Note: the PDK is modified. The flow below ran on IHP SG13G2 with a modified .lib file, in which the cells' delays, pin capacitances and power were randomly rescaled. The results are therefore not those of the original IHP SG13G2. The other PDK files (.lef, .gds, wire RC) are unchanged.

==> src/rtl/soundweb_tx_framer_pkg.sv <==
// soundweb_tx_framer_pkg: Soundweb control byte codes and the reserved-byte test shared by framer and decoders
package soundweb_tx_framer_pkg;
  localparam logic [7:0] STX = 8'h02;
  localparam logic [7:0] ETX = 8'h03;
  localparam logic [7:0] ACK = 8'h06;
  localparam logic [7:0] NAK = 8'h15;
  localparam logic [7:0] ESC = 8'h1B;
  localparam logic [7:0] ESC_ADD = 8'h80;
  function automatic logic is_reserved(input logic [7:0] value);
    return value == STX || value == ETX || value == ACK || value == NAK || value == ESC;
  endfunction
endpackage

==> src/rtl/soundweb_escape.sv <==
// soundweb_escape: flags a reserved byte and forms its escaped substitute
module soundweb_escape
  import soundweb_tx_framer_pkg::*;
(
  input  logic [7:0] value,
  output logic       is_reserved,
  output logic [7:0] escaped_byte
);
  assign is_reserved = soundweb_tx_framer_pkg::is_reserved(value);
  assign escaped_byte = value + ESC_ADD;
endmodule

==> src/rtl/soundweb_tx_framer.sv <==
// soundweb_tx_framer: frames one message as STX, stuffed body, stuffed XOR checksum, ETX with valid/ready
module soundweb_tx_framer
  import soundweb_tx_framer_pkg::*;
#(
  parameter int ADDR_BYTES = 6,
  parameter int SV_BYTES = 2,
  parameter int DATA_BYTES = 4
) (
  input  logic                    clk,
  input  logic                    reset,
  input  logic                    in_valid,
  output logic                    in_ready,
  input  logic [7:0]              in_command,
  input  logic [8*ADDR_BYTES-1:0] in_address,
  input  logic [8*SV_BYTES-1:0]   in_sv,
  input  logic [8*DATA_BYTES-1:0] in_data,
  output logic                    out_valid,
  input  logic                    out_ready,
  output logic [7:0]              out_byte,
  output logic                    out_sop,
  output logic                    out_eop
);
  localparam int FIELD_BYTES = 1 + ADDR_BYTES + SV_BYTES + DATA_BYTES;
  localparam int IW = $clog2(FIELD_BYTES + 1);
  typedef enum logic [2:0] {IDLE, SEND_STX, SEND_BYTE, SEND_ESC, SEND_ETX} state_t;
  state_t state, state_n;
  logic [FIELD_BYTES-1:0][7:0] msg;
  logic [IW-1:0] idx, idx_n;
  logic [7:0] csum, csum_n, sel, esc_byte;
  logic rsv, last, accept;
  assign accept = in_valid && in_ready;
  assign last = idx == IW'(FIELD_BYTES);
  // the checksum slot follows the body, so one escape unit serves both
  assign sel = last ? csum : msg[idx];
  soundweb_escape u_escape (.value(sel), .is_reserved(rsv), .escaped_byte(esc_byte));
  always_ff @(posedge clk) begin
    if (reset) begin
      state <= IDLE;
      idx <= '0;
      csum <= '0;
    end else begin
      state <= state_n;
      idx <= idx_n;
      csum <= csum_n;
    end
    if (accept) msg <= {in_data, in_sv, in_address, in_command};
  end
  always_comb begin
    state_n = state;
    idx_n = idx;
    csum_n = csum;
    in_ready = state == IDLE && !reset;
    out_valid = state != IDLE;
    out_sop = state == SEND_STX;
    out_eop = state == SEND_ETX;
    out_byte = state == SEND_STX ? STX :
               state == SEND_BYTE ? (rsv ? ESC : sel) :
               state == SEND_ESC ? esc_byte :
               state == SEND_ETX ? ETX : 8'h00;
    // out_valid is high in every non-idle state, so out_ready alone marks a transfer
    case (state)
      IDLE: if (accept) begin
        state_n = SEND_STX;
        idx_n = '0;
        csum_n = '0;
      end
      SEND_STX: if (out_ready) state_n = SEND_BYTE;
      SEND_BYTE: if (out_ready) begin
        csum_n = last ? csum : csum ^ sel;
        state_n = rsv ? SEND_ESC : last ? SEND_ETX : SEND_BYTE;
        idx_n = rsv || last ? idx : idx + 1'b1;
      end
      SEND_ESC: if (out_ready) begin
        state_n = last ? SEND_ETX : SEND_BYTE;
        idx_n = last ? idx : idx + 1'b1;
      end
      SEND_ETX: if (out_ready) state_n = IDLE;
      default: state_n = IDLE;
    endcase
  end
endmodule

==> config.mk <==
export PLATFORM = ihp-sg13g2
export DESIGN_NAME = soundweb_tx_framer
export DESIGN_NICKNAME = d
export VERILOG_FILES = /design/src/rtl/soundweb_tx_framer_pkg.sv /design/src/rtl/soundweb_escape.sv /design/src/rtl/soundweb_tx_framer.sv
export SDC_FILE = /design/constraint.sdc
export NUM_CORES = 1
export LEC_CHECK = 0
export BUFFER_PORTS_ARGS = -buffer_cell sg13g2_buf_2
export CAP_MARGIN = 20
export CELL_PAD_IN_SITES_DETAIL_PLACEMENT = 0
export CELL_PAD_IN_SITES_GLOBAL_PLACEMENT = 1
export CORE_ASPECT_RATIO = 0.75
export CORE_MARGIN = 20
export CORE_UTILIZATION = 43
export CTS_BUF_LIST = sg13g2_buf_4
export DETAILED_ROUTE_END_ITERATION = 16
export LIB_FILES = /design/modified/sg13g2_stdcell_typ_1p20V_25C.lib
export PLACE_DENSITY = 0.84
export SLEW_MARGIN = 10
export SYNTH_ARGS = -nofsm -noshare
export SYNTH_HDL_FRONTEND = slang
export SYNTH_HIERARCHICAL = 1
export SYNTH_SLANG_ARGS = --single-unit
==> constraint.sdc <==
create_clock -name clk -period 2 [get_ports clk]
set_input_delay 0 -clock clk [delete_from_list [all_inputs] [get_ports clk]]
set_output_delay 0 -clock clk [all_outputs]
set_load 0.005 [all_outputs]
==> ihp-sg13g2_excerpts/config.mk <==
# Excerpt of ihp-sg13g2/config.mk
# A value set with ?= is a default, which the design's own settings replace.
export DONT_USE_CELLS += \
sg13g2_lgcp_1 \
sg13g2_sighold \
sg13g2_slgcp_1 \
sg13g2_dfrbp_2
export CORE_MARGIN ?= 17.5
export PLACE_DENSITY ?= 0.65
export MIN_ROUTING_LAYER    ?= Metal2
export MAX_ROUTING_LAYER    ?= Metal5
==> ihp-sg13g2_excerpts/tech.lef <==
# Excerpt of ihp-sg13g2/lef/sg13g2_tech.lef
LAYER Metal2
  TYPE ROUTING ;
  DIRECTION VERTICAL ;
  PITCH 0.48 ;
  WIDTH 0.20 ;
END Metal2
LAYER Metal3
  TYPE ROUTING ;
  DIRECTION HORIZONTAL ;
  PITCH 0.42 ;
  WIDTH 0.20 ;
END Metal3
LAYER Metal4
  TYPE ROUTING ;
  DIRECTION VERTICAL ;
  PITCH 0.48 ;
  WIDTH 0.20 ;
END Metal4
LAYER Metal5
  TYPE ROUTING ;
  DIRECTION HORIZONTAL ;
  PITCH 0.42 ;
  WIDTH 0.20 ;
END Metal5
# Excerpt of ihp-sg13g2/lef/sg13g2_stdcell.lef
SITE CoreSite
  CLASS CORE ;
  SIZE 0.48 BY 3.78 ;
END CoreSite
==> ihp-sg13g2_excerpts/setRC.tcl <==
# Excerpt of ihp-sg13g2/setRC.tcl
# Resistance in kohm and capacitance in pF, per um of wire. Final timing uses extracted values instead.
set_layer_rc -layer Metal2 -resistance 2.53519E-03 -capacitance 1.69121E-04
set_layer_rc -layer Metal3 -resistance 1.54329E-03 -capacitance 1.82832E-04
set_layer_rc -layer Metal4 -resistance 6.31424E-04 -capacitance 1.66454E-04
set_layer_rc -layer Metal5 -resistance 6.84051E-04 -capacitance 8.57431E-05
set_wire_rc -signal -resistance 2.07259E-03 -capacitance 1.73072E-04
set_wire_rc -clock -resistance 2.48603E-03 -capacitance 1.44812E-04
==> ihp-sg13g2_excerpts/modified/cells.lib <==
/* Modified .lib (not the original IHP SG13G2 values) */
/* An excerpt, not the whole library; the values are the modified ones that the flow read. Cells:
   for some kinds of gate, the type with the most instances after synthesis of run 1. Some cells of
   the worst setup path after synthesis of run 1 are included. Some of that path's arcs have their
   delay table, with only the index points near the path's slews and loads. Where several tables fit
   an arc's edges, the slowest sets its delay; tables that set no delay on this path are left out.
   The other tables are samples, cut to their first index points. Everything else is left out. */
/* /design/modified/sg13g2_stdcell_typ_1p20V_25C.lib (modified) */
library (sg13g2_stdcell_typ_1p20V_25C) {
  delay_model : table_lookup;
  capacitive_load_unit (1,pf);
  leakage_power_unit : "1pW";
  time_unit : "1ns";
  voltage_unit : "1V";
  nom_voltage : 1.2;
  power_lut_template (POWER_7x7ds1) {
    variable_1 : input_transition_time;
    variable_2 : total_output_net_capacitance;
  }
  lu_table_template (TIMING_DELAY_7x7ds1) {
    variable_1 : input_net_transition;
    variable_2 : total_output_net_capacitance;
  }
  power_lut_template (passive_POWER_7x1ds1) {
    variable_1 : input_transition_time;
  }
  cell (sg13g2_a21oi_1) {
    area : 9.072;
    cell_leakage_power : 153.399;
    pin (Y) {
      direction : "output";
      function : "!((A1*A2)+B1)";
      max_capacitance : 0.3;
    }
    pin (A1) {
      direction : "input";
      capacitance : 0.00277281;
    }
    pin (A2) {
      direction : "input";
      capacitance : 0.00280553;
    }
    pin (B1) {
      direction : "input";
      capacitance : 0.00264803;
    }
  }
  cell (sg13g2_a221oi_1) {
    area : 14.5152;
    pin (Y) {
      direction : "output";
      function : "!((A1*A2)+(B1*B2)+C1)";
      max_capacitance : 0.3;
      timing () {
        related_pin : "B1";
        timing_sense : negative_unate;
        timing_type : combinational;
        when : "(A1 * !A2 * B2 * !C1)";
        cell_rise (TIMING_DELAY_7x7ds1) {
          index_1 ("0.0186, 0.0966");
          index_2 ("0.001, 0.0234");
          values ( \
            "0.0906638, 0.28142", \
            "0.116, 0.309652" \
          );
        }
      }
    }
    pin (A1) {
      direction : "input";
      capacitance : 0.00272923;
    }
    pin (A2) {
      direction : "input";
      capacitance : 0.00276227;
    }
    pin (B1) {
      direction : "input";
      capacitance : 0.00269057;
    }
    pin (B2) {
      direction : "input";
      capacitance : 0.00277894;
    }
    pin (C1) {
      direction : "input";
      capacitance : 0.00262743;
    }
  }
  cell (sg13g2_and2_1) {
    area : 9.072;
    cell_leakage_power : 94.9509;
    pin (X) {
      direction : "output";
      function : "(A*B)";
      max_capacitance : 0.3;
      timing () {
        related_pin : "A";
        timing_sense : positive_unate;
        timing_type : combinational;
        cell_rise (TIMING_DELAY_7x7ds1) {
          index_1 ("0.0186, 0.0966");
          index_2 ("0.001, 0.0234");
          values ( \
            "0.0556899, 0.113469", \
            "0.0827292, 0.141326" \
          );
        }
      }
    }
    pin (A) {
      direction : "input";
      capacitance : 0.00241543;
    }
    pin (B) {
      direction : "input";
      capacitance : 0.00240931;
    }
  }
  cell (sg13g2_buf_1) {
    area : 7.2576;
    cell_leakage_power : 158.856;
    pin (X) {
      direction : "output";
      function : "A";
      max_capacitance : 0.3;
    }
    pin (A) {
      direction : "input";
      capacitance : 0.00264817;
    }
  }
  cell (sg13g2_buf_4) {
    area : 14.5152;
    pin (X) {
      direction : "output";
      function : "A";
      max_capacitance : 1.2;
      timing () {
        related_pin : "A";
        timing_sense : positive_unate;
        timing_type : combinational;
        cell_rise (TIMING_DELAY_7x7ds1) {
          index_1 ("0.0186, 0.0966");
          index_2 ("0.001, 0.0936");
          values ( \
            "0.0616505, 0.127431", \
            "0.0979289, 0.164738" \
          );
        }
      }
    }
    pin (A) {
      direction : "input";
      capacitance : 0.00433152;
    }
  }
  cell (sg13g2_dfrbpq_1) {
    area : 48.9888;
    cell_leakage_power : 347.151;
    pin (Q) {
      direction : "output";
      function : "IQ";
      max_capacitance : 0.3;
      timing () {
        related_pin : "CLK";
        timing_sense : non_unate;
        timing_type : rising_edge;
        cell_rise (TIMING_DELAY_7x7ds1) {
          index_1 ("0.0186, 0.0966, 0.174");
          index_2 ("0.001, 0.0234");
          values ( \
            "0.12036, 0.170598", \
            "0.14929, 0.199971", \
            "0.169055, 0.219643" \
          );
        }
      }
    }
    pin (CLK) {
      direction : "input";
      capacitance : 0.00290816;
      internal_power () {
        rise_power (passive_POWER_7x1ds1) {
          index_1 ("0.0186, 0.0966, 0.174");
          values ( \
            "0.0144713, 0.0139653, 0.0139998" \
          );
        }
      }
    }
    pin (D) {
      direction : "input";
      capacitance : 0.0014906;
    }
    pin (RESET_B) {
      direction : "input";
      capacitance : 0.00534099;
    }
    ff (IQ,IQN) {
      clear : "RESET_B'";
      clocked_on : "CLK";
      next_state : "D";
    }
  }
  cell (sg13g2_inv_1) {
    area : 5.4432;
    cell_leakage_power : 74.3438;
    pin (Y) {
      direction : "output";
      function : "!(A)";
      max_capacitance : 0.3;
      timing () {
        related_pin : "A";
        timing_sense : negative_unate;
        timing_type : combinational;
        cell_fall (TIMING_DELAY_7x7ds1) {
          index_1 ("0.0186, 0.0966, 0.174");
          index_2 ("0.001, 0.0234");
          values ( \
            "0.015907, 0.0577186", \
            "0.0317474, 0.09428", \
            "0.0403254, 0.121516" \
          );
        }
      }
    }
    pin (A) {
      direction : "input";
      capacitance : 0.00338359;
    }
  }
  cell (sg13g2_mux2_1) {
    area : 18.144;
    cell_leakage_power : 182.291;
    pin (X) {
      direction : "output";
      function : "(!S*A0)+(S*A1)";
      max_capacitance : 0.3;
      timing () {
        related_pin : "S";
        timing_sense : negative_unate;
        timing_type : combinational;
        when : "(A0 * !A1)";
        cell_fall (TIMING_DELAY_7x7ds1) {
          index_1 ("0.0186, 0.0966, 0.174");
          index_2 ("0.001, 0.0234, 0.039");
          values ( \
            "0.120588, 0.178075, 0.209506", \
            "0.149633, 0.207057, 0.238594", \
            "0.168141, 0.225463, 0.257129" \
          );
        }
      }
      internal_power () {
        related_pin : "S";
        rise_power (POWER_7x7ds1) {
          index_1 ("0.0186, 0.0966");
          index_2 ("0.001, 0.0234, 0.039");
          values ( \
            "0.0120721, 0.0125783, 0.0126149", \
            "0.0119506, 0.0124312, 0.0125088" \
          );
        }
      }
    }
    pin (A0) {
      direction : "input";
      capacitance : 0.00297519;
    }
    pin (A1) {
      direction : "input";
      capacitance : 0.00308653;
    }
    pin (S) {
      direction : "input";
      capacitance : 0.00540383;
    }
  }
  cell (sg13g2_nand2b_1) {
    area : 9.072;
    cell_leakage_power : 180.065;
    pin (Y) {
      direction : "output";
      function : "!(!A_N*B)";
      max_capacitance : 0.3;
      internal_power () {
        related_pin : "B";
        rise_power (POWER_7x7ds1) {
          index_1 ("0.0186, 0.0966");
          index_2 ("0.001, 0.0234");
          values ( \
            "0.0024445, 0.0026277", \
            "0.0022714, 0.00246988" \
          );
        }
      }
    }
    pin (A_N) {
      direction : "input";
      capacitance : 0.00177132;
    }
    pin (B) {
      direction : "input";
      capacitance : 0.00239004;
    }
  }
  cell (sg13g2_nand4_1) {
    area : 10.8864;
    pin (Y) {
      direction : "output";
      function : "!(A*B*C*D)";
      max_capacitance : 0.3;
      timing () {
        related_pin : "D";
        timing_sense : negative_unate;
        timing_type : combinational;
        cell_fall (TIMING_DELAY_7x7ds1) {
          index_1 ("0.0186, 0.0966, 0.174");
          index_2 ("0.001, 0.0234");
          values ( \
            "0.0953997, 0.300023", \
            "0.125113, 0.333483", \
            "0.145475, 0.360451" \
          );
        }
      }
    }
    pin (A) {
      direction : "input";
      capacitance : 0.00226811;
    }
    pin (B) {
      direction : "input";
      capacitance : 0.00237817;
    }
    pin (C) {
      direction : "input";
      capacitance : 0.00239297;
    }
    pin (D) {
      direction : "input";
      capacitance : 0.00236948;
    }
  }
  cell (sg13g2_nor2_1) {
    area : 7.2576;
    cell_leakage_power : 58.0465;
    pin (Y) {
      direction : "output";
      function : "!(A+B)";
      max_capacitance : 0.3;
    }
    pin (A) {
      direction : "input";
      capacitance : 0.00282783;
    }
    pin (B) {
      direction : "input";
      capacitance : 0.00271473;
    }
  }
  cell (sg13g2_nor2b_1) {
    area : 9.072;
    pin (Y) {
      direction : "output";
      function : "!(A+!B_N)";
      max_capacitance : 0.3;
      timing () {
        related_pin : "B_N";
        timing_sense : positive_unate;
        timing_type : combinational;
        cell_fall (TIMING_DELAY_7x7ds1) {
          index_1 ("0.0186, 0.0966");
          index_2 ("0.001, 0.0234");
          values ( \
            "0.0707144, 0.135503", \
            "0.110789, 0.176994" \
          );
        }
      }
    }
    pin (A) {
      direction : "input";
      capacitance : 0.00271884;
    }
    pin (B_N) {
      direction : "input";
      capacitance : 0.00210731;
    }
  }
  cell (sg13g2_o21ai_1) {
    area : 9.072;
    cell_leakage_power : 150.702;
    pin (Y) {
      direction : "output";
      function : "!((A1+A2)*B1)";
      max_capacitance : 0.3;
      timing () {
        related_pin : "A1";
        timing_sense : negative_unate;
        timing_type : combinational;
        cell_fall (TIMING_DELAY_7x7ds1) {
          index_1 ("0.0186, 0.0966, 0.174");
          index_2 ("0.001, 0.0234");
          values ( \
            "0.044489, 0.135729", \
            "0.0702837, 0.169493", \
            "0.0862906, 0.198046" \
          );
        }
      }
    }
    pin (A1) {
      direction : "input";
      capacitance : 0.00377614;
    }
    pin (A2) {
      direction : "input";
      capacitance : 0.00374147;
    }
    pin (B1) {
      direction : "input";
      capacitance : 0.00359479;
    }
  }
  cell (sg13g2_or2_1) {
    area : 9.072;
    cell_leakage_power : 94.2139;
    pin (X) {
      direction : "output";
      function : "(A+B)";
      max_capacitance : 0.3;
      timing () {
        related_pin : "B";
        timing_sense : positive_unate;
        timing_type : combinational;
        cell_fall (TIMING_DELAY_7x7ds1) {
          index_1 ("0.0186, 0.0966, 0.174");
          index_2 ("0.001, 0.0234");
          values ( \
            "0.0911773, 0.159843", \
            "0.125056, 0.194638", \
            "0.149084, 0.220272" \
          );
        }
      }
    }
    pin (A) {
      direction : "input";
      capacitance : 0.0021725;
    }
    pin (B) {
      direction : "input";
      capacitance : 0.00202147;
    }
  }
  cell (sg13g2_tiehi) {
    area : 7.2576;
    cell_leakage_power : 44.1302;
    pin (L_HI) {
      direction : "output";
      function : "1";
    }
  }
  cell (sg13g2_xor2_1) {
    area : 14.5152;
    cell_leakage_power : 203.299;
    pin (X) {
      direction : "output";
      function : "(A^B)";
      max_capacitance : 0.3;
      timing () {
        related_pin : "A";
        timing_sense : non_unate;
        timing_type : combinational;
        cell_rise (TIMING_DELAY_7x7ds1) {
          index_1 ("0.0186, 0.0966");
          index_2 ("0.001, 0.0234");
          values ( \
            "0.0640116, 0.207827", \
            "0.0952002, 0.243906" \
          );
        }
      }
    }
    pin (A) {
      direction : "input";
      capacitance : 0.00603253;
    }
    pin (B) {
      direction : "input";
      capacitance : 0.00539239;
    }
  }
}
(results with the modified .lib)
Use of the excerpt's cells after synthesis of run 1
instances and area
  cell type                      number  area (sq um)
  mux2_1                         137     2,485.7
  dfrbpq_1                       119     5,829.7
  nand2b_1                       34      308.4
  a21oi_1                        33      299.4
  o21ai_1                        32      290.3
  buf_1                          22      159.7
  nor2_1                         15      108.9
  a221oi_1                       11      159.7
  inv_1                          11      59.9
  and2_1                         9       81.6
  or2_1                          8       72.6
  buf_4                          6       87.1
  nand4_1                        4       43.5
  nor2b_1                        4       36.3
  xor2_1                         1       14.5
  tiehi                          1       7.3
  types not in the excerpt (17)  106     1,132.0
  total                          553     11,176.5

Worst setup path after synthesis of run 1, arc by arc
No wires, ideal clock.

start of the path
  kind = reg2reg
  launch clock arrival = 0.0000 ns

arc by arc
  cell type  pins    transitions  input transition (ns)  load (pF)  cell delay (ns)
  dfrbpq_1   CLK->Q  rise->rise   0.0000                 0.0102     0.1340
  buf_8      A->X    rise->rise   0.0404                 0.0404     0.0712
  buf_4      A->X    rise->rise   0.0298                 0.0302     0.0876
  mux2_1     S->X    rise->fall   0.0411                 0.0020     0.1315
  or2_1      B->X    fall->fall   0.0282                 0.0027     0.1006
  a221oi_1   B1->Y   fall->rise   0.0290                 0.0053     0.1307
  nor4_2     A->Y    rise->fall   0.1293                 0.0087     0.0998
  a21oi_1    B1->Y   fall->rise   0.0655                 0.0062     0.0881
  inv_1      A->Y    rise->fall   0.0803                 0.0102     0.0523
  nor2b_1    B_N->Y  fall->fall   0.0386                 0.0027     0.0860
  a22oi_1    B2->Y   fall->rise   0.0310                 0.0039     0.0669
  o21ai_1    A1->Y   rise->fall   0.0696                 0.0125     0.1111
  a221oi_1   A2->Y   fall->rise   0.0911                 0.0040     0.1645
  o21ai_1    A2->Y   rise->fall   0.1139                 0.0184     0.1444
  nor2_2     B->Y    fall->rise   0.1324                 0.0074     0.0986
  nand4_1    D->Y    rise->fall   0.0812                 0.0028     0.1356
  a21oi_1    A2->Y   fall->rise   0.0850                 0.0015     0.0777

end of the path
  arrival = 1.7807 ns
  required time = 1.9041 ns
  setup slack = 0.1234 ns

(results with the modified .lib)
==> impl_metrics.env, run 1 <==
export IMPL_area_growth_pct=45.6
export IMPL_port_buffers=119
export IMPL_min_period_ns=2.20
export IMPL_required_ns=2.00
export IMPL_synth_xor_area_share_pct=0.130
export IMPL_cap_viol_max_count=0
export IMPL_cts_max_path_buffers=3
export IMPL_core_area_mm2=0.0253
export IMPL_path_max_fanout=8
export IMPL_first_pass_iters=4
export IMPL_yosys_area_top_type="dfrbpq_1"
export IMPL_synth_main_ff_cell="dfrbpq_1"
export IMPL_nets=1124
export IMPL_cts_root_buffer="buf_4"
export IMPL_grt_pass1_vias=5924
export IMPL_worst_path_stages=15
export IMPL_slew_violations=0
export IMPL_cts_clk_slew_worst_paths_ns=0.03
export IMPL_grt_start_max_net_pins=17
export IMPL_initial_core_util_pct=44.2
export IMPL_syn_avg_cell_area_um2=20.2
export IMPL_final_cell_area_mm2=0.0163
export IMPL_synthesis_area_mm2=0.0112
export IMPL_worstPathCellList="buf_8, buf_4, mux2_1, a221oi_1, nor4_2, a21o_1, and2_1, a22oi_1, o21ai_1, buf_2, nor2_2, nand2_2, a21oi_2, nand2b_1, buf_2"
export IMPL_synth_compound_gate_area_share_pct=8.44
export IMPL_r2r_setup_slack_ns=-0.05
export IMPL_htree_levels=5
export IMPL_grt_pass1_wl_um=40500
export IMPL_rows=36
export IMPL_wl_per_cell_um=26.4
export IMPL_synth_top_area_share_pct=52.2
export IMPL_cts_buffers=49
export IMPL_num_antenna_cells=0
export IMPL_drc_errors=0
export IMPL_ys_ff_latch=119
export IMPL_irDropWorstVdd_v=0.00655
export IMPL_cp_arrival_ns=2.20
export IMPL_r2r_start="idx[1]$_SDFFE_PP0P_"
export IMPL_final_util_pct=64.4
export IMPL_worstSetupPathType="flop to output pin"
export IMPL_placed_area_mm2=0.0132
export IMPL_cts_sinks=119
export IMPL_antenna_found_initial=0
export IMPL_ys_types=33
export IMPL_cp_slowest_cell="a221oi_1"
export IMPL_hold_path_class="input port to flop"
export IMPL_end_kind="output pin"
export IMPL_r2r_end="idx[0]$_SDFFE_PP0P_"
export IMPL_final_antenna_net_count=0
export IMPL_hpwlAfterDp_um=19000
export IMPL_dieArea_mm2=0.0406
export IMPL_synthTopCellsByCount="mux2_1 (137), dfrbpq_1 (119), nand2b_1 (34), a21oi_1 (33), o21ai_1 (32)"
export IMPL_startpoint="idx[1]$_SDFFE_PP0P_"
export IMPL_cp_common_cell="buf_2"
export IMPL_place_congestion=0.539
export IMPL_timing_hold_violations_final=0
export IMPL_syn_inst=553
export IMPL_cpPeakStageDelay_ns=0.26
export IMPL_slew_headroom_pct=88.3
export IMPL_multi_input_area_mm2=0.00491
export IMPL_ff_latch_area_mm2=0.00583
export IMPL_grt_use_total_pct=8.81
export IMPL_die_x_um=226
export IMPL_synth_seq_area_share_pct=52.2
export IMPL_outcome="complete, but fails checks"
export IMPL_tns_ns=-1.35
export IMPL_synthSimpleGateAreaFrac_pct=11.6
export IMPL_violations="fanout limit, setup timing"
export IMPL_timing_final_crit_share_pct=110
export IMPL_drv_fanout=1
export IMPL_grt_overflow_total=0
export IMPL_reg2reg_depth=16
export IMPL_nWellTaps=0
export IMPL_finalSetupViolations=12
export IMPL_drt_initial_drc_count=259
export IMPL_synth_area_top_cells="dfrbpq_1 (52%), mux2_1 (22%), nand2b_1 (2.8%), a21oi_1 (2.7%), o21ai_1 (2.6%)"
export IMPL_path_buf_inv=4
export IMPL_viasPerCell=5.40
export IMPL_max_freq_mhz=455
export IMPL_setup_ws_ns=-0.198
export IMPL_ios=120
export IMPL_dieHeight_um=180
export IMPL_yosys_warnings=4
export IMPL_clk_latency_ns=0.34
export IMPL_yosysMostFrequentCell="mux2_1"
export IMPL_fin_skew_ns=0.00735
export IMPL_grt_setup_unrepaired="true"
export IMPL_tritoncts="done"
export IMPL_vias=5525
export IMPL_nFillCells=1193
export IMPL_cp_start_kind="flop"
export IMPL_p_per_area_mw_per_mm2=484
export IMPL_muxShareOfSynthArea_pct=22.6
export IMPL_totalWireLength_um=27000
export IMPL_drive_gt1_share_pct=22.6
export IMPL_worst_pin_slew_ns=0.293
export IMPL_leakage_nw=607
export IMPL_cp_endpoint="out_byte[5]"
export IMPL_synth_comb_area_leader="multiplexers"
export IMPL_cpLargestDelayFamily="compound AO/OA/AOI/OAI gates"
==> metal layers <==
metal / vias to the layer above / part of all wire, % / wire length, µm / track usage (%)
Metal5: - / 0 / 0 / 0
Metal4: 0 / 4.0 / 1070 / 0.358
Metal3: 150 / 44 / 11800 / 14.0
Metal2: 2510 / 52 / 14100 / 21.9
Metal1: 2865 / - / - / -
==> power breakdown <==
group	internal [mW]	switching [mW]
Combinational	0.770	0.406
Sequential	4.92	0.167
Clock	0.919	0.709
==> cells by family after synthesis <==
| family | Yosys count |
|---|---|
| buf+inv | 62 |
| other cells | 1 |
| flops | 119 |
| compound gates | 92 |
| simple gates | 140 |
| xor+xnor | 1 |
| mux | 138 |
==> flip-flops by register name, summed over array words and instances (netlist names) <==
signal  flops
csum        8
idx         4
msg       104
state       3
==> through the flow <==
step / setup slack (ns) / instances / total power, mW / hold WS (ns)
after global routing: -0.373 / 1023 / 8.14 / 0.103
after floorplan: 0.123 / 671 / 5.76 / 0.0387
after global placement: -0.0260 / 809 / 6.01 / 0.137
final: -0.198 / 1023 / 7.89 / 0.140
after detailed placement: -0.0737 / 809 / 6.03 / 0.146
after CTS: -0.149 / 1023 / 7.86 / 0.109
==> repair_timing <==
| action | in CTS | in global routing |
|---|---|---|
| endpoints found under the setup margin | 14 | 16 |
| hold buffers | 107 | 0 |
| setup buffers | 52 | 5 |
| endpoints found under the hold margin | 111 | 0 |
| resized for setup | 25 | 21 |
| pin swaps | 20 | 20 |
==> final cells by class <==
cell class,count,share of cell area [%]
tie,119,5.31
multi-input combinational,371,30.1
timing repair buffer,344,23.6
clock buffer,49,4.37
clock inverter,9,0.301
inverter,12,0.435
sequential,119,35.8
==> worst min-delay path by stage <==
stage | startpoint | cells after the start | end
CTS | reset | 3 | state[2]$_SDFFE_PP0P_
finish | in_sv[7] | 3 | msg[63]$_DFFE_PP_
detailed placement | reset | 2 | state[2]$_SDFFE_PP0P_
floorplan | reset | 1 | in_ready
global placement | reset | 2 | state[2]$_SDFFE_PP0P_
global route | in_sv[13] | 3 | msg[69]$_DFFE_PP_
==> placed cells by master (no fill, tap or decap), types with 2 or more instances in the layout <==
cell type        n
dfrbpq_2         2
a21oi_2         10
nor2_1          14
nand2b_1        34
dfrbpq_1       117
a21oi_1         23
tiehi          119
o21ai_1         32
nand2_2          7
a221oi_1        11
nor2_2           5
buf_4           52
nor4_2           4
buf_2          132
nand4_1          4
inv_1           18
dlygate4sd3_1  107
a21o_1          11
nand3b_1         5
or2_1            8
nor2b_2          2
nor3_1           9
nor3_2           5
nand3_1         10
inv_2            3
a22oi_1          5
mux2_1         137
and2_1           8
nand2_1         18
nor2b_1          2
buf_1           95
buf_8            7
==> tightest hold or removal path: cells and delay by family <==
kind	cells	cell delay (ns)
buf+inv	2	0.36
mux	1	0.07
Power figures use the tool's default switching activity.
==> run 2: changes to the inputs <==
--- a/config.mk
+++ b/config.mk
@@ -5,13 +5,14 @@
 export SDC_FILE = /design/constraint.sdc
 export NUM_CORES = 1
 export LEC_CHECK = 0
+export ABC_AREA = 1
 export BUFFER_PORTS_ARGS = -buffer_cell sg13g2_buf_2
 export CAP_MARGIN = 20
 export CELL_PAD_IN_SITES_DETAIL_PLACEMENT = 0
 export CELL_PAD_IN_SITES_GLOBAL_PLACEMENT = 1
 export CORE_ASPECT_RATIO = 0.75
-export CORE_MARGIN = 20
-export CORE_UTILIZATION = 43
+export CORE_MARGIN = 24
+export CORE_UTILIZATION = 42
 export CTS_BUF_LIST = sg13g2_buf_4
 export DETAILED_ROUTE_END_ITERATION = 16
 export LIB_FILES = /design/modified/sg13g2_stdcell_typ_1p20V_25C.lib
(results with the modified .lib)
==> run 2 against run 1 <==
  * The flow finishes with violations (fanout limit)
  * Combinational power rose to 3.0 times the previous value
  * Synthesized cell count up 39%
  * Non-clock buffer count down 16
  * Fmax up 12%
  * Global-route usage down 0.77 points
  * Setup slack better by 0.24 ns
  * Cell area up 4.0%
  * Wire length up 8.1%
  * Flip-flop and latch count unchanged
  * Sequential power up 31%
  * First-iteration DRC count up 3.5%
  * Core utilization down 4.2 points
==> impl_metrics.env, run 2 <==
export IMPL_yosysMostFrequentCell="nand2_1"
export IMPL_vias=6140
export IMPL_min_period_ns=1.95
export IMPL_fin_skew_ns=0.0156
export IMPL_slew_violations=0
export IMPL_power_frac_comb_pct=30.1
export IMPL_hold_path_class="input port to flop"
export IMPL_hold_ws_ns=0.133
export IMPL_cp_arrival_ns=1.95
export IMPL_final_cell_area_mm2=0.0169
export IMPL_irDropWorstVdd_v=0.00921
export IMPL_synth_seq_area_share_pct=48.0
export IMPL_worst_pin_slew_ns=0.413
export IMPL_required_ns=2.00
export IMPL_placed_area_mm2=0.0138
export IMPL_end_kind="output pin"
export IMPL_power_switching_mw=2.87
export IMPL_synthTopCellsByCount="nand2_1 (178), dfrbpq_1 (119), inv_1 (80), o21ai_1 (64), nand2_2 (61)"
export IMPL_place_inst=1021
export IMPL_drt_initial_drc_count=268
export IMPL_outcome="complete, but fails checks"
export IMPL_cp_start_kind="flop"
export IMPL_core_area_mm2=0.0281
export IMPL_yosys_warnings=4
export IMPL_synth_main_ff_cell="dfrbpq_1"
export IMPL_p_clk_share_pct=13.9
export IMPL_p_sw_share_pct=24.2
export IMPL_grt_start_max_net_pins=17
export IMPL_syn_avg_cell_area_um2=15.7
export IMPL_violations="fanout limit"
export IMPL_antenna_found_initial=0
export IMPL_cp_slowest_cell="dfrbpq_2"
export IMPL_leakage_nw=710
export IMPL_totalWireLength_um=29200
export IMPL_cts_max_path_buffers=3
export IMPL_grt_pass1_wl_um=44200
export IMPL_drive_gt1_share_pct=26.1
export IMPL_dieHeight_um=195
export IMPL_p_per_area_mw_per_mm2=701
export IMPL_synth_top_area_share_pct=48.0
export IMPL_wl_per_cell_um=23.8
export IMPL_port_buffers=119
export IMPL_cts_clk_slew_worst_paths_ns=0.04
export IMPL_max_freq_mhz=512
export IMPL_cp_common_cell="nand2_2"
export IMPL_tritoncts="done"
export IMPL_path_buf_inv=6
export IMPL_synth_area_top_cells="dfrbpq_1 (48%), nand2_1 (11%), mux2_1 (8.7%), nand2_2 (5.5%), o21ai_1 (4.8%)"
export IMPL_hpwlAfterDp_um=21400
export IMPL_worstSetupPathType="flop to output pin"
export IMPL_first_pass_iters=4
export IMPL_drv_fanout=1
export IMPL_drc_errors=0
export IMPL_nWellTaps=0
export IMPL_place_ws_ns=0.0903
export IMPL_path_max_fanout=7
export IMPL_die_x_um=244
export IMPL_finalNonFillerCells=1225
export IMPL_clk_latency_ns=0.34
export IMPL_finalSetupViolations=0
export IMPL_ys_types=27
export IMPL_power_mw=11.9
export IMPL_viasPerCell=5.01
export IMPL_nets=1326
export IMPL_rows=38
export IMPL_top_regs="msg: 104 flops, csum: 8 flops, idx: 4 flops"
export IMPL_htree_levels=5
export IMPL_slew_headroom_pct=83.5
export IMPL_area_growth_pct=39.5
export IMPL_num_antenna_cells=0
export IMPL_cts_root_buffer="buf_4"
export IMPL_yosys_area_top_type="dfrbpq_1"
export IMPL_ys_ff_latch=119
export IMPL_layout_commonest_cell="nand2_1"
export IMPL_final_antenna_net_count=0
export IMPL_largest_register_ffs=104
export IMPL_worstPathCellList="buf_8, buf_4, nand2_1, nand3_1, and3_2, nand2_2, nand2_2, nand2_2, inv_4, nand3_1, nand2_2, inv_1, nor2b_2, nor3_2, buf_2, nand2_1, o21ai_1, buf_2"
export IMPL_timing_hold_violations_final=0
export IMPL_syn_inst=771
export IMPL_place_congestion=0.500
export IMPL_ios=120
export IMPL_setup_ws_ns=0.0464
export IMPL_cpPeakStageDelay_ns=0.18
export IMPL_cts_buffers=49
export IMPL_seq_power_share_pct=55.9
export IMPL_grt_pass1_vias=6526
export IMPL_dieArea_mm2=0.0477
export IMPL_cpLargestDelayFamily="simple AND/OR/NAND/NOR gates"
export IMPL_grt_use_total_pct=8.04
export IMPL_layout_common_cells="nand2_1 (161), buf_2 (141), tiehi (119)"
export IMPL_grt_setup_unrepaired="true"
export IMPL_cts_sinks=119
export IMPL_internal_power_mw=9.00
export IMPL_grt_overflow_total=0
export IMPL_initial_core_util_pct=43.1
export IMPL_timing_final_crit_share_pct=97.7
export IMPL_synthesis_area_mm2=0.0121
export IMPL_cap_viol_max_count=0
export IMPL_largest_register="msg"
run 2: kinds of logic (layout without fill, tap and decap cells):
group           count (synthesis)  count (layout)  synth area share [%]
simple gates                  341             341                  24.3
compound gates                116             116                  9.06
buf+inv                       136             472                  9.82
mux                            58              58                  8.67
flops                         119             119                  48.0
other cells                     1             119                0.0598
run 2: layout make-up:
class / instances / area, µm²
fillers: 1516 / 11200
flip-flops and latches: 119 / 5840
multi-input cells: 515 / 5190
repair buffers: 328 / 3780
tie cells: 119 / 864
clock buffers: 49 / 711
inverters: 86 / 492
clock inverters: 9 / 49.0
run 2: routing by layer:
metal | part of all wire [%] | vias to the layer above | routed length, µm | GRT usage [%]
Metal1 | - | 3328 | - | -
Metal4 | 1.6 | 2 | 478 | 0
Metal3 | 45 | 94 | 13300 | 13.6
Metal5 | 0.16 | - | 46 | 0
Metal2 | 53 | 2716 | 15400 | 19.1
run 2: path summary, 6_finish.rpt:
check / start / endpoint / slack [ns] / cells past startpoint
worst min register to register: msg[44]$_DFFE_PP_ / msg[44]$_DFFE_PP_ / 0.24 / 2
worst min-delay path: in_address[23] / msg[31]$_DFFE_PP_ / 0.13 / 3
worst max register to register: idx[0]$_SDFFE_PP0P_ / idx[2]$_SDFFE_PP0P_ / 0.18 / 22
worst max-delay path: idx[0]$_SDFFE_PP0P_ / out_byte[5] / 0.05 / 18
run 2: through the flow:
step / utilization (%) / setup TNS, ns
6_report: 60.2 / 0
5_1_grt: 60.2 / -0.695
4_1_cts: 58.9 / 0
3_5_place_dp: 49.2 / 0
3_3_place_gp: 49.2 / 0
2_1_floorplan: - / 0
run 2: power by group through the flow:
stage	Sequential [mW]	Clock, mW	Combinational, mW
after floorplan	6.48	0	2.52
after global placement	6.66	0	3.01
after detailed placement	6.68	0	3.03
after CTS	6.65	1.67	3.35
after global routing	6.73	1.79	3.94
final	6.64	1.66	3.58
run 2: timing repair:
action	4_1_cts	5_1_grt
endpoints found under the setup margin	8	11
resized for setup	22	49
hold buffers	107	0
gates cloned	0	0
pin swaps	10	23
hold endpoints to repair	111	0
setup buffers	20	20
run 2: worst register-to-register path: cells and delay by family, from the launching register on:
family,cells,stage delay [ns]
flops,1,0.18
compound gates,1,0.07
simple gates,15,1.09
buf+inv,6,0.38
==> run 3: changes to the inputs <==
--- a/config.mk
+++ b/config.mk
@@ -12,11 +12,11 @@
 export CELL_PAD_IN_SITES_GLOBAL_PLACEMENT = 1
 export CORE_ASPECT_RATIO = 0.75
 export CORE_MARGIN = 24
-export CORE_UTILIZATION = 42
-export CTS_BUF_LIST = sg13g2_buf_4
+export CORE_UTILIZATION = 45
+export CTS_BUF_LIST = sg13g2_buf_16
 export DETAILED_ROUTE_END_ITERATION = 16
 export LIB_FILES = /design/modified/sg13g2_stdcell_typ_1p20V_25C.lib
-export PLACE_DENSITY = 0.84
+export PLACE_DENSITY = 0.86
 export SLEW_MARGIN = 10
 export SYNTH_ARGS = -nofsm -noshare
 export SYNTH_HDL_FRONTEND = slang
==> constraint.sdc (replaced) <==
create_clock -name clk -period 1.93 [get_ports clk]
set_input_delay 0 -clock clk [delete_from_list [all_inputs] [get_ports clk]]
set_output_delay 0 -clock clk [all_outputs]
set_load 0.005 [all_outputs]
(results with the modified .lib)
==> run 3 against run 2 <==
  * Sequential share of layout area is 2.9 points lower
  * Clock power grew to 3.0 times the previous value
  * The flow still finishes with violations (fanout limit)
  * First-iteration DRC count is 12% higher
  * Largest power group unchanged
  * Total power is 33% higher
  * Cell area is 9.2% higher
  * Clock-buffer cell count stayed put
  * Largest cell class unchanged
  * Critical endpoint unchanged
  * Critical path type unchanged
  * Register-to-register slack worse by 0.07 ns
  * Setup slack better by 0.014 ns
  * Flip-flop and latch count stayed put
==> impl_metrics.env, run 3 (synthesis results as in run 2) <==
export IMPL_worst_pin_slew_ns=0.406
export IMPL_timing_hold_violations_final=0
export IMPL_first_pass_iters=4
export IMPL_rows=36
export IMPL_placed_area_mm2=0.0140
export IMPL_grt_use_total_pct=8.73
export IMPL_die_x_um=238
export IMPL_drc_errors=0
export IMPL_irDropWorstVdd_v=0.0167
export IMPL_drt_metal2_wl_um=16200
export IMPL_cts_root_buffer="buf_16"
export IMPL_cp_common_cell="nand2_2"
export IMPL_cts_clk_slew_worst_paths_ns=0.02
export IMPL_grt_overflow_total=0
export IMPL_required_ns=1.93
export IMPL_hold_path_class="input port to flop"
export IMPL_multi_input_area_mm2=0.00521
export IMPL_clk_latency_ns=0.26
export IMPL_grt_start_max_net_pins=17
export IMPL_totalWireLength_um=30100
export IMPL_grt_pass1_vias=6433
export IMPL_end_kind="output pin"
export IMPL_path_buf_inv=5
export IMPL_cp_arrival_ns=1.87
export IMPL_outcome="complete, but fails checks"
export IMPL_tns_ns=0
export IMPL_ff_latch_area_mm2=0.00584
export IMPL_slew_violations=0
export IMPL_worstSetupPathType="flop to output pin"
export IMPL_grt_pass1_wl_um=45200
export IMPL_nFillCells=1125
export IMPL_vias=6260
export IMPL_antenna_found_initial=0
export IMPL_cts_sinks=119
export IMPL_worstPathCellList="buf_8, buf_4, nand3_1, and2_1, nand2_2, nand2_2, nand2_2, nand2_2, nand2_2, nand3_1, nand2_1, inv_1, nor2b_2, nor3_2, buf_2, nand2_1, o21ai_1, buf_2"
export IMPL_final_cell_area_mm2=0.0185
export IMPL_largest_register_ffs=104
export IMPL_path_max_fanout=8
export IMPL_largest_register="msg"
export IMPL_finalSetupViolations=0
export IMPL_timing_final_crit_share_pct=96.8
export IMPL_dieHeight_um=190
export IMPL_max_freq_mhz=535
export IMPL_cp_slowest_cell="dfrbpq_2"
export IMPL_layout_common_cells="nand2_1 (154), buf_2 (137), tiehi (119)"
export IMPL_nWellTaps=0
export IMPL_tritoncts="done"
export IMPL_cts_max_path_buffers=3
export IMPL_port_buffers=119
export IMPL_violations="fanout limit"
export IMPL_hpwlAfterDp_um=21400
export IMPL_layout_commonest_cell="nand2_1"
export IMPL_cts_buffers=49
export IMPL_drive_gt1_share_pct=26.6
export IMPL_core_area_mm2=0.0258
export IMPL_cap_viol_max_count=0
export IMPL_p_per_area_mw_per_mm2=852
export IMPL_initial_core_util_pct=47.0
export IMPL_leakage_nw=618
export IMPL_fin_skew_ns=0.00443
export IMPL_grt_setup_unrepaired="true"
export IMPL_drv_fanout=1
export IMPL_num_antenna_cells=0
export IMPL_viasPerCell=5.13
export IMPL_cpLargestDelayFamily="simple AND/OR/NAND/NOR gates"
export IMPL_area_growth_pct=52.3
export IMPL_final_antenna_net_count=0
export IMPL_wl_metal4_um=779
export IMPL_min_period_ns=1.87
export IMPL_routed_top_layer="Metal4"
export IMPL_dieArea_mm2=0.0452
export IMPL_htree_levels=5
export IMPL_wl_metal3_um=13100
export IMPL_slew_headroom_pct=83.8
export IMPL_drt_initial_drc_count=300
export IMPL_nets=1321
export IMPL_wl_per_cell_um=24.6
export IMPL_final_util_pct=71.7
export IMPL_ios=120
export IMPL_top_regs="msg: 104 flops, csum: 8 flops, idx: 4 flops"
export IMPL_place_congestion=0.496
export IMPL_cp_start_kind="flop"
export IMPL_cpPeakStageDelay_ns=0.19
run 3: cell types whose count changed in the layout (fill, tap and decap cells not counted), sizes merged:
cell / previous run / this run
buf: 270 / 266
dlygate4sd3: 107 / 106
run 3: path summary, 6_finish.rpt:
kind / from / endpoint / slack [ns] / cells after the start
worst max-delay path: idx[1]$_SDFFE_PP0P_ / out_byte[5] / 0.06 / 18
worst min-delay path: in_valid / msg[52]$_DFFE_PP_ / 0.13 / 5
worst max register to register: idx[1]$_SDFFE_PP0P_ / idx[1]$_SDFFE_PP0P_ / 0.11 / 20
worst min register to register: msg[37]$_DFFE_PP_ / msg[37]$_DFFE_PP_ / 0.24 / 2
run 3: layer usage:
layer	up-vias	GRT usage [%]
Metal5	-	0
Metal4	0	0.135
Metal3	124	13.8
Metal2	2799	21.9
Metal1	3337	-
run 3: worst register-to-register path, stage delays in order, from the launching register on:
cell and delay, ns:
dfrbpq_2 0.19, buf_8 0.09, buf_4 0.09, nand3_1 0.08
and2_1 0.08, nand2_2 0.04, nand2_2 0.06, nand2_2 0.05
nand2_2 0.08, nand2_2 0.10, nand3_1 0.11, nand2_1 0.07
inv_1 0.03, nor2b_2 0.10, nand2_2 0.06, inv_2 0.04
nor3_2 0.11, nand2_2 0.13, inv_1 0.07, nand2_1 0.06
a21oi_1 0.07
run 3: cell type report:
type,instances,area share (%)
Clock buffer,49,12.0
Clock inverter,9,0.265
Inverter,86,2.66
Multi-Input combinational cell,515,28.2
Sequential cell,119,31.6
Tie cell,119,4.67
Timing Repair Buffer,323,20.6
run 3: what timing repair did:
item                                   in CTS  in global routing
setup endpoints to repair                   8                 13
endpoints found under the hold margin     111                  0
resized for setup                          17                 60
pin swaps                                   6                 38
setup buffers                               5                 19
hold buffers                              106                  0
run 3: where the power goes:
part           internal [mW]  switching, mW  total [mW]
clock                   3.73           1.33        5.06
sequential              6.47          0.428        6.90
combinational           1.98           1.81        3.79
total                   12.2           3.57        15.7
run 3: stage by stage:
stage	setup WS, ns	cells	hold slack [ns]	power (mW)
2_1_floorplan	0.295	889	0.0957	9.32
5_1_grt	-0.107	1220	0.127	16.4
6_report	0.0609	1220	0.134	15.7
3_5_place_dp	0.0434	1033	0.158	10.2
3_3_place_gp	0.113	1033	0.156	10.1
4_1_cts	0.00316	1202	0.118	15.4
